`config.mk`:
```
export PLATFORM = ihp-sg13g2
export DESIGN_NAME = alu_exec_unit
export DESIGN_NICKNAME = d
export VERILOG_FILES = /design/src/rtl/alu_pkg.sv /design/src/rtl/alu_core.sv /design/src/rtl/alu_exec_unit.sv
export SDC_FILE = /design/constraint.sdc
export NUM_CORES = 1
export LEC_CHECK = 0
export ABC_AREA = 1
export BUFFER_PORTS_ARGS = -buffer_cell sg13g2_buf_2
export CAP_MARGIN = 10
export CORE_MARGIN = 18
export CORE_UTILIZATION = 40
export CTS_CLUSTER_SIZE = 6
export DETAILED_ROUTE_END_ITERATION = 10
export PLACE_DENSITY = 0.65
export SYNTH_ARGS = -nofsm -noshare
export SYNTH_HDL_FRONTEND = slang
export SYNTH_SLANG_ARGS = --single-unit
```
`constraint.sdc`:
```
create_clock -name clk -period 3.8 [get_ports clk]
set_input_delay 0.38 -clock clk [delete_from_list [all_inputs] [get_ports clk]]
set_output_delay 0.38 -clock clk [all_outputs]
set_load 0.05 [all_outputs]
```
`src/rtl/alu_pkg.sv`:
```
// alu_pkg: opcode encodings and the response record shared by the ALU execution unit
package alu_pkg;
  localparam logic [2:0] ALU_ADD = 3'b000;
  localparam logic [2:0] ALU_SUB = 3'b001;
  localparam logic [2:0] ALU_AND = 3'b010;
  localparam logic [2:0] ALU_OR  = 3'b011;
  localparam logic [2:0] ALU_SLT = 3'b101;
  typedef struct packed {
    logic [31:0] Result;
    logic        OverFlow;
    logic        Carry;
    logic        Zero;
    logic        Negative;
    logic        Illegal;
  } alu_resp_t;
endpackage

```
`src/rtl/alu_core.sv`:
```
// alu_core: combinational 32-bit ALU producing result, flags and an illegal-opcode marker
module alu_core
  import alu_pkg::*;
(
  input  logic [31:0] a_i,
  input  logic [31:0] b_i,
  input  logic [2:0]  op_i,
  output alu_resp_t   resp_o
);
  logic        is_sub;
  logic [31:0] b_eff;
  logic [32:0] sum;
  logic        ovf;
  // sub and slt share one adder computing A + ~B + 1; overflow then reduces to the add rule on b_eff
  always_comb begin
    is_sub = (op_i == ALU_SUB) || (op_i == ALU_SLT);
    b_eff  = is_sub ? ~b_i : b_i;
    sum    = {1'b0, a_i} + {1'b0, b_eff} + 33'(is_sub);
    ovf    = (a_i[31] == b_eff[31]) && (sum[31] != a_i[31]);
    resp_o = '0;
    case (op_i)
      ALU_ADD, ALU_SUB: begin
        resp_o.Result   = sum[31:0];
        resp_o.Carry    = sum[32];
        resp_o.OverFlow = ovf;
      end
      ALU_AND: resp_o.Result = a_i & b_i;
      ALU_OR:  resp_o.Result = a_i | b_i;
      ALU_SLT: resp_o.Result = {31'b0, sum[31] ^ ovf};
      default: resp_o.Illegal = 1'b1;
    endcase
    resp_o.Zero     = (resp_o.Result == 32'b0);
    resp_o.Negative = resp_o.Result[31];
  end
endmodule

```
`src/rtl/alu_exec_unit.sv`:
```
// alu_exec_unit: handshaked ALU front end with in-order response FIFO; sticky flags under ALU_EXEC_STICKY_FLAGS_EN
module alu_exec_unit
  import alu_pkg::*;
#(
  parameter int DEPTH = 4,
  parameter int TAG_W = 4
) (
  input  logic             clk,
  input  logic             rst,
  input  logic             ReqValid,
  output logic             ReqReady,
  input  logic [31:0]      A,
  input  logic [31:0]      B,
  input  logic [2:0]       ALUControl,
  input  logic [TAG_W-1:0] ReqTag,
  output logic             ResValid,
  input  logic             ResReady,
  output logic [31:0]      Result,
  output logic             OverFlow,
  output logic             Carry,
  output logic             Zero,
  output logic             Negative,
  output logic             Illegal,
  output logic [TAG_W-1:0] ResTag,
  output logic [15:0]      OpCount,
  input  logic             FlagClear,
  output logic [3:0]       StickyFlags
);
  localparam int PW = $clog2(DEPTH);
  localparam int CW = PW + 1;
  alu_resp_t        core_resp, head;
  alu_resp_t        mem_q [DEPTH];
  logic [TAG_W-1:0] tag_q [DEPTH];
  logic [PW-1:0]    wp_q, wp_d, rp_q, rp_d;
  logic [CW-1:0]    cnt_q, cnt_d;
  logic [15:0]      opc_q, opc_d;
  logic             push, pop;
  alu_core u_core (.a_i(A), .b_i(B), .op_i(ALUControl), .resp_o(core_resp));
  assign ReqReady = cnt_q < CW'(DEPTH);
  assign ResValid = cnt_q != '0;
  assign push     = ReqValid && ReqReady;
  assign pop      = ResValid && ResReady;
  // pointers wrap naturally because DEPTH is a power of two
  always_comb begin
    wp_d  = push ? wp_q + 1'b1 : wp_q;
    rp_d  = pop ? rp_q + 1'b1 : rp_q;
    cnt_d = cnt_q + CW'(push) - CW'(pop);
    opc_d = opc_q + 16'(push);
  end
  // control state, cleared by reset
  always_ff @(posedge clk) begin
    if (rst) begin
      wp_q  <= '0;
      rp_q  <= '0;
      cnt_q <= '0;
      opc_q <= '0;
    end else begin
      wp_q  <= wp_d;
      rp_q  <= rp_d;
      cnt_q <= cnt_d;
      opc_q <= opc_d;
    end
  end
  // payload storage needs no reset; outputs are masked while the FIFO is empty
  always_ff @(posedge clk) begin
    if (push) begin
      mem_q[wp_q] <= core_resp;
      tag_q[wp_q] <= ReqTag;
    end
  end
  assign head     = ResValid ? mem_q[rp_q] : '0;
  assign Result   = head.Result;
  assign OverFlow = head.OverFlow;
  assign Carry    = head.Carry;
  assign Zero     = head.Zero;
  assign Negative = head.Negative;
  assign Illegal  = head.Illegal;
  assign ResTag   = ResValid ? tag_q[rp_q] : '0;
  assign OpCount  = opc_q;
`ifdef ALU_EXEC_STICKY_FLAGS_EN
  logic [3:0] sticky_q, sticky_d;
  // clear takes effect before the new op's flags are merged in
  always_comb begin
    sticky_d = (FlagClear ? 4'b0 : sticky_q) |
               (push ? {core_resp.Negative, core_resp.Zero, core_resp.Carry, core_resp.OverFlow} : 4'b0);
  end
  // sticky flag register
  always_ff @(posedge clk) begin
    if (rst) sticky_q <= '0;
    else sticky_q <= sticky_d;
  end
  assign StickyFlags = sticky_q;
`else
  logic unused_flag_clear;
  assign unused_flag_clear = FlagClear;
  assign StickyFlags       = 4'b0000;
`endif
endmodule

```
==> impl_results.md, run 1 <==
* Critical path data arrival time at 3.44 ns
* Hold Vio Cnt, Final at 0
* Ports at 139
* N_diodes at 0
* Share of cells above drive strength 1 at 0.1196
* Routed vias at 10196
* Root Buffer: buf_8
* Width of the die at roughly 260 um
* RSZ-0062 raised after global routing: no
* Drt drc at 0
* Cell at the slowest stage of the critical path: o21ai_1
* Setup Fix Bufs, Post-CTS at 0
* Die area at 68180 um2
* Synth Register Bits at 185
* Max frequency at 313.5 MHz
* FF+latch area at 9063 um2
* Failing checks: max-fanout violations
* Max-cap violations at 0
* Nets at 1961
* Cells after DPL at 1834
* Clock Path Buffers at 3
* Final WS setup at 0.6100 ns
* Port bufs at 133
* P&R area growth vs syn at 20.67%
* Total grt overflow at 0
* Worst Skew at roughly 0.0052 ns
* Gp weighted congestion at roughly 0.50
* Initial DRC Count at 467
* Worst-path clk slew at 0.03 ns
* Setup crit end kind: flop
* Critical-path maximum fanout at 6
* Min cycle time layout at roughly 3.2 ns
* Avg Inst Size Synth at 13.58 um2
* Tap cells at 0
* Ys flop type: dfrbpq_1
* Crit share post-route at 0.8395
* Worst Path Required at between 4 and 5 ns
* Max incr delay on CP at 0.22 ns
* Post-Route WL at around 40000 um
* Vias/cell at roughly 5.4
* Finish-stage setup viols at 0
* Filler Cell Count at 3045
* Total power at 6.604 mW
* Via count of the first global-routing pass at 10480
* Max-fanout violation count at 1
* Pleak at about 1700 nW
* Max-slew headroom at 0.7538
* Measured slew at the worst slew-check pin at 0.6173 ns
* Pre-CTS setup slack at 0.2114 ns
* Clock Latency Late Sink at between 0.3 and 0.4 ns
* CP Launch Type: input pin
* First-pass GRT wire length at roughly 66000 um
* Largest net degree at the start of global routing at 17
* PD cells at about 270 nW/um2
* CTS tree: done
* Slew Limit Fails at 0
* Synthesis Warnings at 1
* Most numerous cell in the Yosys netlist: a21oi_1
* Mapped cell area at between 20000 and 25000 um2
* CTS Sinks at 185
* Rows at 59
* Top post-synthesis cells by area: dfrbpq_1 45%, a21oi_1 11%, o21ai_1 7.8%
* Initial Utilization at 0.4046
* CP most frequent cell: nand3_1
* CTS resizes at 0
* Post-DP HPWL at 32750 um
* Multi-input logic area at 9484 um2
* Post-synthesis cell count at 1493
* WL/cell at 21.70 um
* Area leader, netlist: dfrbpq_1
* Final core utilization at 0.4882
* Die extent in y at 261.1 um
* CTS Hold Bufs at 0
* Path type of the worst setup path: in -> reg
* H-tree depth at 5
* Post-synth top cells: 243 x a21oi_1, 185 x dfrbpq_1, 182 x inv_1, 182 x nor2_1, 175 x o21ai_1
* Antenna violations before repair at 0
* Clock buffer count from CTS at 49
* Buf/Inv on CP at 2
* Setup TNS at 0 ns
* Detail Route Antenna Nets at 0
* Delay-heaviest family, CP: simple AND/OR/NAND/NOR gates
* Gr usage total at 0.07976
* Status: finished with violations
* TritonRoute pass-1 iters at 4
* VDD IR-drop max at 6008 uV
* Non-filler instance count after layout at 1890
* Hold Crit Class: in -> reg
* Netlist cell types at 35
* Core area at roughly 50000 um2
* Sequential area share after synthesis at 0.4471
* Yosys top cell area share at 0.4471
## report_power, final
group          switching [mW]  total [mW]  internal [mW]
Combinational           0.883        1.33          0.449
Sequential              0.131        3.39           3.26
Clock                   0.626        1.88           1.25
Total                    1.64        6.60           4.96
## cell type report
class / instances / area share
Clock buffer: 49 / 0.06149
Sequential cell: 185 / 0.3705
Multi-Input combinational cell: 1036 / 0.3877
Clock inverter: 7 / 0.001558
Inverter: 183 / 0.04124
Tie cell: 189 / 0.05608
Timing Repair Buffer: 241 / 0.08137
## worst register-to-register path, delay by kind of cell (launching register included)
kind / cells / stage delay (ns)
AND/OR/NAND/NOR: 18 / 1.11
buffers and inverters: 17 / 1.12
flip-flops: 1 / 0.20
## metrics by stage
| step | hold slack, ns | area (um2) |
|---|---|---|
| final | 0.1832 | 24460 |
| after global routing | 0.1624 | 24460 |
| after CTS | 0.1679 | 24460 |
| after detailed placement | 0.2906 | 22920 |
| after global placement | 0.2858 | 22920 |
| after floorplan | 0.2694 | 21630 |
## worst paths after layout
path	cells past startpoint	end	slack, ns	startpoint
hold / removal	3	tag_q[2][3]$_DFFE_PP_	0.18	ReqTag[3]
setup reg to reg	35	OpCount[15]$_SDFF_PP0_	1.25	cnt_q[2]$_SDFF_PP0_
hold reg to reg	2	tag_q[2][3]$_DFFE_PP_	0.30	tag_q[2][3]$_DFFE_PP_
setup / recovery	32	mem_q[3][2]$_DFFE_PP_	0.61	ALUControl[1]
## layer usage
| layer | vias up | GRT usage | wire length (um) |
|---|---|---|---|
| Metal5 | - | 0 | 0 |
| Metal4 | 0 | 0 | 269 |
| Metal3 | 72 | 0.1230 | 17280 |
| Metal2 | 4526 | 0.2048 | 23460 |
| Metal1 | 5598 | - | - |
## sequential cells by signal, indices dropped and copies added (netlist names), named ones only
signal / count
mem_q: 144
OpCount: 16
tag_q: 16
cnt_q: 3
rp_q: 2
wp_q: 2
## layout by cell type, fill, tap and decap left out, drive strengths merged, types with 3 or more instances in the layout
cell      n
a21oi   249
a22oi     3
and2      5
buf     290
dfrbpq  185
inv     190
mux2     40
nand2   186
nand2b   33
nand3    59
nand3b    3
nor2    185
nor2b    16
nor3     31
nor4      3
o21ai   175
or2      11
tiehi   185
tielo     4
xnor2     8
xor2     25
## kinds of logic after synthesis
| group | share of synthesized area |
|---|---|
| simple gates | 0.2141 |
| mux | 0.03580 |
| compound gates | 0.1943 |
| buf+inv | 0.08432 |
| other cells | 0.0007161 |
| xor+xnor | 0.02363 |
| flops | 0.4471 |
No activity file was read; power rests on OpenSTA's default activity.
==> inputs of run 2 (changes only) <==
clock period = 3.3 ns   (was 3.8 ns; I/O delays follow)
==> impl_results.md, run 2 (synthesis gave the netlist of run 1 again) <==
* Measured slew at the worst slew-check pin at 0.5818 ns (was 0.6173 ns)
* H-tree depth at 5 (unchanged)
* Post-DP HPWL at 32970 um (was 32750 um)
* Crit share post-route at 0.9099
* Drt drc at 0 (unchanged)
* Hold Crit Class: in -> reg (unchanged)
* Width of the die at 261.1 um (unchanged)
* Failing checks: max-fanout violations (unchanged)
* Critical path data arrival time at 3.25 ns (was 3.44 ns)
* Setup crit end kind: flop (unchanged)
* Routed vias at 10454 (was 10196)
* Cells after DPL at 1863 (was 1834)
* Commonest cells after routing, fill and taps aside: 243 x a21oi_1, 189 x inv_1, 185 x dfrbpq_1, 185 x tiehi, 182 x nor2_1 (unchanged)
* Finish-stage setup viols at 0 (unchanged)
* Number of flip-flops in the largest register at 144 (unchanged)
* Clock buffer count from CTS at 49 (unchanged)
* CTS Hold Bufs at 0 (unchanged)
* Non-filler instance count after layout at 1924 (was 1890)
* Nets at 1995 (was 1961)
* Initial DRC Count at 560 (was 467)
* Final WS setup at 0.2974 ns (was 0.6100 ns)
* Max-cap violations at 0 (unchanged)
* Max incr delay on CP at 0.16 ns (was 0.22 ns)
* Rows at 59 (unchanged)
* Ports at 139 (unchanged)
* Max-fanout violation count at 1 (unchanged)
* CTS tree: done (unchanged)
* Most common cell after layout, fill and taps aside: a21oi_1 (unchanged)
* Biggest register: mem_q (unchanged)
* Die extent in y at 261.1 um (unchanged)
* Slew Limit Fails at 0 (unchanged)
* First-pass GRT wire length at 66250 um (was 65760 um)
* Clock Path Buffers at 3 (unchanged)
* N_diodes at 0 (unchanged)
* Largest net degree at the start of global routing at 17 (unchanged)
* Final core utilization at 0.4938 (was 0.4882)
* Min cycle time layout at 3.003 ns
* TritonRoute pass-1 iters at 5 (was 4)
* CTS Sinks at 185 (unchanged)
* Port bufs at 133 (unchanged)
* Initial Utilization at 0.4046 (unchanged)
* PD cells at 307.8 nW/um2 (was 270.0 nW/um2)
* Via count of the first global-routing pass at 10609 (was 10480)
* Core area at 50100 um2 (unchanged)
* Total grt overflow at 0 (unchanged)
* Max frequency at approximately 330 MHz
* Worst Skew at 0.01428 ns (was 0.005241 ns)
* Max-slew headroom at 0.7680 (was 0.7538)
* P&R area growth vs syn at 22.04% (was 20.67%)
* WL/cell at 21.45 um (was 21.70 um)
* Gr usage total at 0.07999 (was 0.07976)
* Gp weighted congestion at 0.4994 (was 0.4986)
* Pleak at 1688 nW (was 1708 nW)
* Clock Latency Late Sink at 0.38 ns (was 0.37 ns)
* Status: finished with violations (unchanged)
* CP most frequent cell: nand2_2 (was nand3_1)
* Cell at the slowest stage of the critical path: o21ai_1 (unchanged)
* Pre-CTS setup slack at -0.1216 ns (was 0.2114 ns)
* Share of cells above drive strength 1 at 0.1211 (was 0.1196)
* Post-Route WL at 41270 um (was 41010 um)
* Tap cells at 0 (unchanged)
* Detail Route Antenna Nets at 0 (unchanged)
* Antenna violations before repair at 0 (unchanged)
* VDD IR-drop max at 5889 uV (was 6008 uV)
* Critical-path maximum fanout at 5 (was 6)
* Worst Path Required at 3.55 ns (was 4.05 ns)
* Root Buffer: buf_8 (unchanged)
* Filler Cell Count at 3063 (was 3045)
* Die area at 68180 um2 (unchanged)
* Vias/cell at 5.433 (was 5.395)
* CP Launch Type: input pin (unchanged)
* Worst-path clk slew at 0.03 ns (about the same)
* Setup TNS at 0 ns (unchanged)
* Hold Vio Cnt, Final at 0 (unchanged)
* Path type of the worst setup path: in -> reg (unchanged)
==> run 2: cell type report <==
class	instances	area, um2	area share
Clock buffer	49	1504	0.06080
Clock inverter	7	38.10	0.001540
Inverter	183	1009	0.04078
Multi-Input combinational cell	1036	9491	0.3837
Sequential cell	185	9063	0.3664
Tie cell	189	1372	0.05545
Timing Repair Buffer	275	2261	0.09139
==> run 2: critical path, delay by kind of cell <==
family | cells | cell delay (ns)
simple gates | 32 | 2.49
compound gates | 2 | 0.27
buf+inv | 2 | 0.12
==> run 2: what timing repair did <==
action | 4_1_cts | 5_1_grt
hold endpoints to repair | 0 | 0
endpoints found under the setup margin | 0 | 4
resized for setup | 0 | 3
setup buffers | 0 | 5
==> run 2: final timing paths <==
check / end / depth (start not counted) / from / slack (ns)
max reg2reg: OpCount[15]$_SDFF_PP0_ / 35 / cnt_q[2]$_SDFF_PP0_ / 0.79
min: OpCount[8]$_SDFF_PP0_ / 2 / rst / 0.09
min reg2reg: mem_q[0][2]$_DFFE_PP_ / 2 / mem_q[0][2]$_DFFE_PP_ / 0.29
max: mem_q[0][2]$_DFFE_PP_ / 36 / ALUControl[1] / 0.30
==> run 2: power breakdown <==
part	switching, mW	total, mW	internal [mW]
Sequential	0.149	3.90	3.75
Combinational	1.02	1.55	0.530
Clock	0.715	2.16	1.44
==> run 2: routing by layer <==
layer	wire (um)	global-route usage
Metal2	23420	0.2044
Metal3	17290	0.1242
Metal4	562	0
Metal5	0	0
==> run 2: through the flow <==
stage,total power [mW],area [um2],hold slack [ns]
floorplan,4.995,21630,0.2694
global placement,5.435,23130,0.2854
detailed placement,5.479,23130,0.2854
CTS,7.651,24680,0.06729
global route,7.961,24740,0.07077
finish,7.614,24740,0.09206
==> inputs of run 3 (changes only) <==
ABC_AREA = unset   (was 1)
PLACE_DENSITY = 0.63   (was 0.65)
SKIP_LAST_GASP = 1   (was unset)
==> impl_results.md, run 3 <==
* Hold Crit Class: in -> reg (unchanged)
* Clock buffer count from CTS at 49 (unchanged)
* Total grt overflow at 0 (unchanged)
* DP Area at 28860 um2 (was 23130 um2)
* Nets at 2278 (was 1995)
* N_diodes at 0 (unchanged)
* Width of the die at 295.8 um (was 261.1 um)
* CTS Sinks at 185 (unchanged)
* Critical-path maximum fanout at 8 (was 5)
* Initial DRC Count at 824 (was 560)
* Via count of the first global-routing pass at 13845 (was 10609)
* Post-route design area at 30400 um2 (was 24740 um2)
* Biggest register: mem_q (unchanged)
* Post-synth top cells: 225 x o21ai_1, 217 x nand2_1, 185 x dfrbpq_1 (was 243 x a21oi_1, 185 x dfrbpq_1, 182 x inv_1, 182 x nor2_1, 175 x o21ai_1)
* Buf/Inv on CP at 6 (was 2)
* Die extent in y at 295.8 um (was 261.1 um)
* Sequential area share after synthesis at 0.3358 (was 0.4471)
* Drt drc at 0 (unchanged)
* Detail Route Antenna Nets at 0 (unchanged)
* Setup crit end kind: flop (unchanged)
* First-pass GRT wire length at 92800 um (was 66250 um)
* Avg Inst Size Synth at 14.41 um2 (was 13.58 um2)
* Setup TNS at 0 ns (unchanged)
* Die area at 87480 um2 (was 68180 um2)
* CTS Hold Bufs at 0 (unchanged)
* H-tree depth at 5 (unchanged)
* Post-DP HPWL at 48810 um (was 32970 um)
* P&R area growth vs syn at 12.64% (was 22.04%)
* Most common cell after layout, fill and taps aside: o21ai_1 (was a21oi_1)
* Hold depth at 2 (unchanged)
* Reg2reg start: cnt_q[2]$_SDFF_PP0_ (unchanged)
* Post-synthesis cell count at 1873 (was 1493)
* Total power at 7.829 mW (was 7.614 mW)
* Measured slew at the worst slew-check pin at 0.5484 ns (was 0.5818 ns)
* PD cells at 257.5 nW/um2 (was 307.8 nW/um2)
* Cell at the slowest stage of the critical path: nor2b_2 (was o21ai_1)
* Worst Skew at 0.008009 ns (was 0.01428 ns)
* Status: finished with violations (unchanged)
* VDD IR-drop max at 5357 uV (was 5889 uV)
* Rows at 68 (was 59)
* Antenna violations before repair at 0 (unchanged)
* Max-slew headroom at 0.7813 (was 0.7680)
* Routed vias at 13757 (was 10454)
* Slew Limit Fails at 0 (unchanged)
* Clock Latency Late Sink at 0.37 ns (was 0.38 ns)
* Hold Path Sink: OpCount[0]$_SDFF_PP0_ (was OpCount[8]$_SDFF_PP0_)
* Crit share post-route at 0.8654 (was 0.9099)
* Mapped cell area at 26990 um2 (was 20270 um2)
* Commonest cells after routing, fill and taps aside: 225 x o21ai_1, 217 x nand2_1, 205 x buf_1 (was 243 x a21oi_1, 189 x inv_1, 185 x dfrbpq_1, 185 x tiehi, 182 x nor2_1)
* Gp weighted congestion at 0.5125 (was 0.4994)
* Ys flop type: dfrbpq_1 (unchanged)
* Max-fanout violation count at 1 (unchanged)
* R2r endpoint: OpCount[15]$_SDFF_PP0_ (unchanged)
* Ports at 139 (unchanged)
* Vias/cell at 6.233 (was 5.433)
* Min-delay src: rst (unchanged)
* Clock Path Buffers at 3 (unchanged)
* CP Cell Sequence: buf_2 -> nor2b_2 -> buf_2 -> buf_1 -> buf_8 -> buf_1 -> nand3_1 -> a22oi_1 -> nand3b_1 -> nand3_1 -> a221oi_1 -> a21o_1 -> mux2_1 -> a21oi_1 -> a221oi_1 -> nor2_1 -> buf_1 -> mux2_1
* Hold Vio Cnt, Final at 0 (unchanged)
* Root Buffer: buf_8 (unchanged)
* Worst R2R Setup Slack at 1.30 ns (was 0.79 ns)
* Tap cells at 0 (unchanged)
* Largest net degree at the start of global routing at 17 (unchanged)
* Synth Register Bits at 185 (unchanged)
* Final core utilization at 0.4563 (was 0.4938)
* RSZ-0062 raised after global routing: no
* Path type of the worst setup path: in -> reg (unchanged)
* CP most frequent cell: buf_1 (was nand2_2)
* Worst-path clk slew at 0.03 ns (about the same)
* Gr usage total at 0.08773 (was 0.07999)
* Port bufs at 133 (unchanged)
* Pleak at 2411 nW (was 1688 nW)
* WL/cell at 27.20 um (was 21.45 um)
* Post-Route WL at 60040 um (was 41270 um)
* Synthesis Warnings at 1 (unchanged)
* Delay-heaviest family, CP: simple AND/OR/NAND/NOR gates (unchanged)
* Setup Fix Bufs, Post-CTS at 0 (unchanged)
* Failing checks: max-fanout violations (unchanged)
* Initial Utilization at 0.4051 (was 0.4046)
* Finish-stage setup viols at 0 (unchanged)
* Top post-synthesis cells by area: dfrbpq_1 34%, o21ai_1 7.6%, mux2_1 6.6% (was dfrbpq_1 45%, a21oi_1 11%, o21ai_1 7.8%)
* Worst Setup SP: ALUControl[0] (was ALUControl[1])
* Netlist cell types at 40 (was 35)
* Core area at 66620 um2 (was 50100 um2)
* TritonRoute pass-1 iters at 4 (was 5)
* Number of flip-flops in the largest register at 144 (unchanged)
* CTS resizes at 0 (unchanged)
* Max-cap violations at 0 (unchanged)
* Most numerous cell in the Yosys netlist: o21ai_1 (was a21oi_1)
* CP Launch Type: input pin (unchanged)
* Critical path data arrival time at 3.10 ns (was 3.25 ns)
* Reg2Reg Depth at 12 (was 35)
* Min cycle time layout at 2.856 ns (was 3.003 ns)
* Cell count along the critical path at 18 (was 36)
* Yosys top cell area share at 0.3358 (was 0.4471)
* Area leader, netlist: dfrbpq_1 (unchanged)
* Max incr delay on CP at 0.21 ns (was 0.16 ns)
* Worst Path Required at 3.54 ns (was 3.55 ns)
* CTS tree: done (unchanged)
* Share of cells above drive strength 1 at 0.09425 (was 0.1211)
* Worst Hold Margin at 0.1042 ns (was 0.09206 ns)
* Max frequency at 350.2 MHz (was 333.0 MHz)
run 3: cell count changes in the layout (fill, tap and decap cells not counted), sizes merged, moves of 40 or more:
cell	before	now
xnor2	8	75
and2	5	87
nor2	185	133
inv	190	50
buf	324	401
o21ai	175	225
a221oi	1	53
a21oi	249	90
mux2	40	99
mux4	0	40
run 3: cells by family (layout without fill, tap and decap cells):
group           after synthesis  in the layout  share of synthesized area
buf+inv                     304            451                    0.09512
other cells                   2            189                  0.0005378
compound gates              433            433                     0.1638
xor+xnor                    108            108                    0.05808
simple gates                702            702                     0.2236
flops                       185            185                     0.3358
mux                         139            139                     0.1231
run 3: worst reg2reg max path, stage by stage (launching register included):
cell	delay [ns]
dfrbpq_1	0.22
nor2b_1	0.09
and3_1	0.18
nand3_1	0.15
nor2_1	0.12
and2_1	0.16
and3_1	0.18
nand3_1	0.14
nor2_1	0.15
and2_1	0.17
nand4_1	0.14
xor2_1	0.12
nor2_1	0.08
run 3: worst max path at each step:
stage	endpoint	slack (ns)
4_1_cts	mem_q[0][34]$_DFFE_PP_	0.50
5_1_grt	mem_q[1][2]$_DFFE_PP_	0.24
3_5_place_dp	mem_q[1][34]$_DFFE_PP_	0.12
3_3_place_gp	mem_q[0][34]$_DFFE_PP_	0.14
6_report	mem_q[1][31]$_DFFE_PP_	0.44
2_1_floorplan	mem_q[1][2]$_DFFE_PP_	0.68
run 3: metrics by stage:
stage / instances / setup WS (ns)
after floorplan: 2060 / 0.6850
after global placement: 2151 / 0.1414
after detailed placement: 2151 / 0.1201
after CTS: 2207 / 0.4957
after global routing: 2207 / 0.2383
final: 2207 / 0.4442
run 3: layout make-up:
class	count	area, um2
clock buffers	49	1504
clock inverters	7	38.10
fillers	4071	36220
inverters	43	237.7
multi-input cells	1382	15350
flip-flops and latches	185	9063
tie cells	189	1372
repair buffers	352	2841
run 3: report_power, final:
| part | internal (mW) | switching, mW | total [mW] |
|---|---|---|---|
| sequential | 3.70 | 0.175 | 3.87 |
| combinational | 0.802 | 0.998 | 1.80 |
| clock | 1.44 | 0.709 | 2.15 |
| total | 5.95 | 1.88 | 7.83 |
run 3: routing by layer:
layer | global-route usage | routed length (um)
Metal4 | 0.001217 | 1973
Metal2 | 0.2128 | 30720
Metal3 | 0.1440 | 27310
Metal5 | 0 | 30
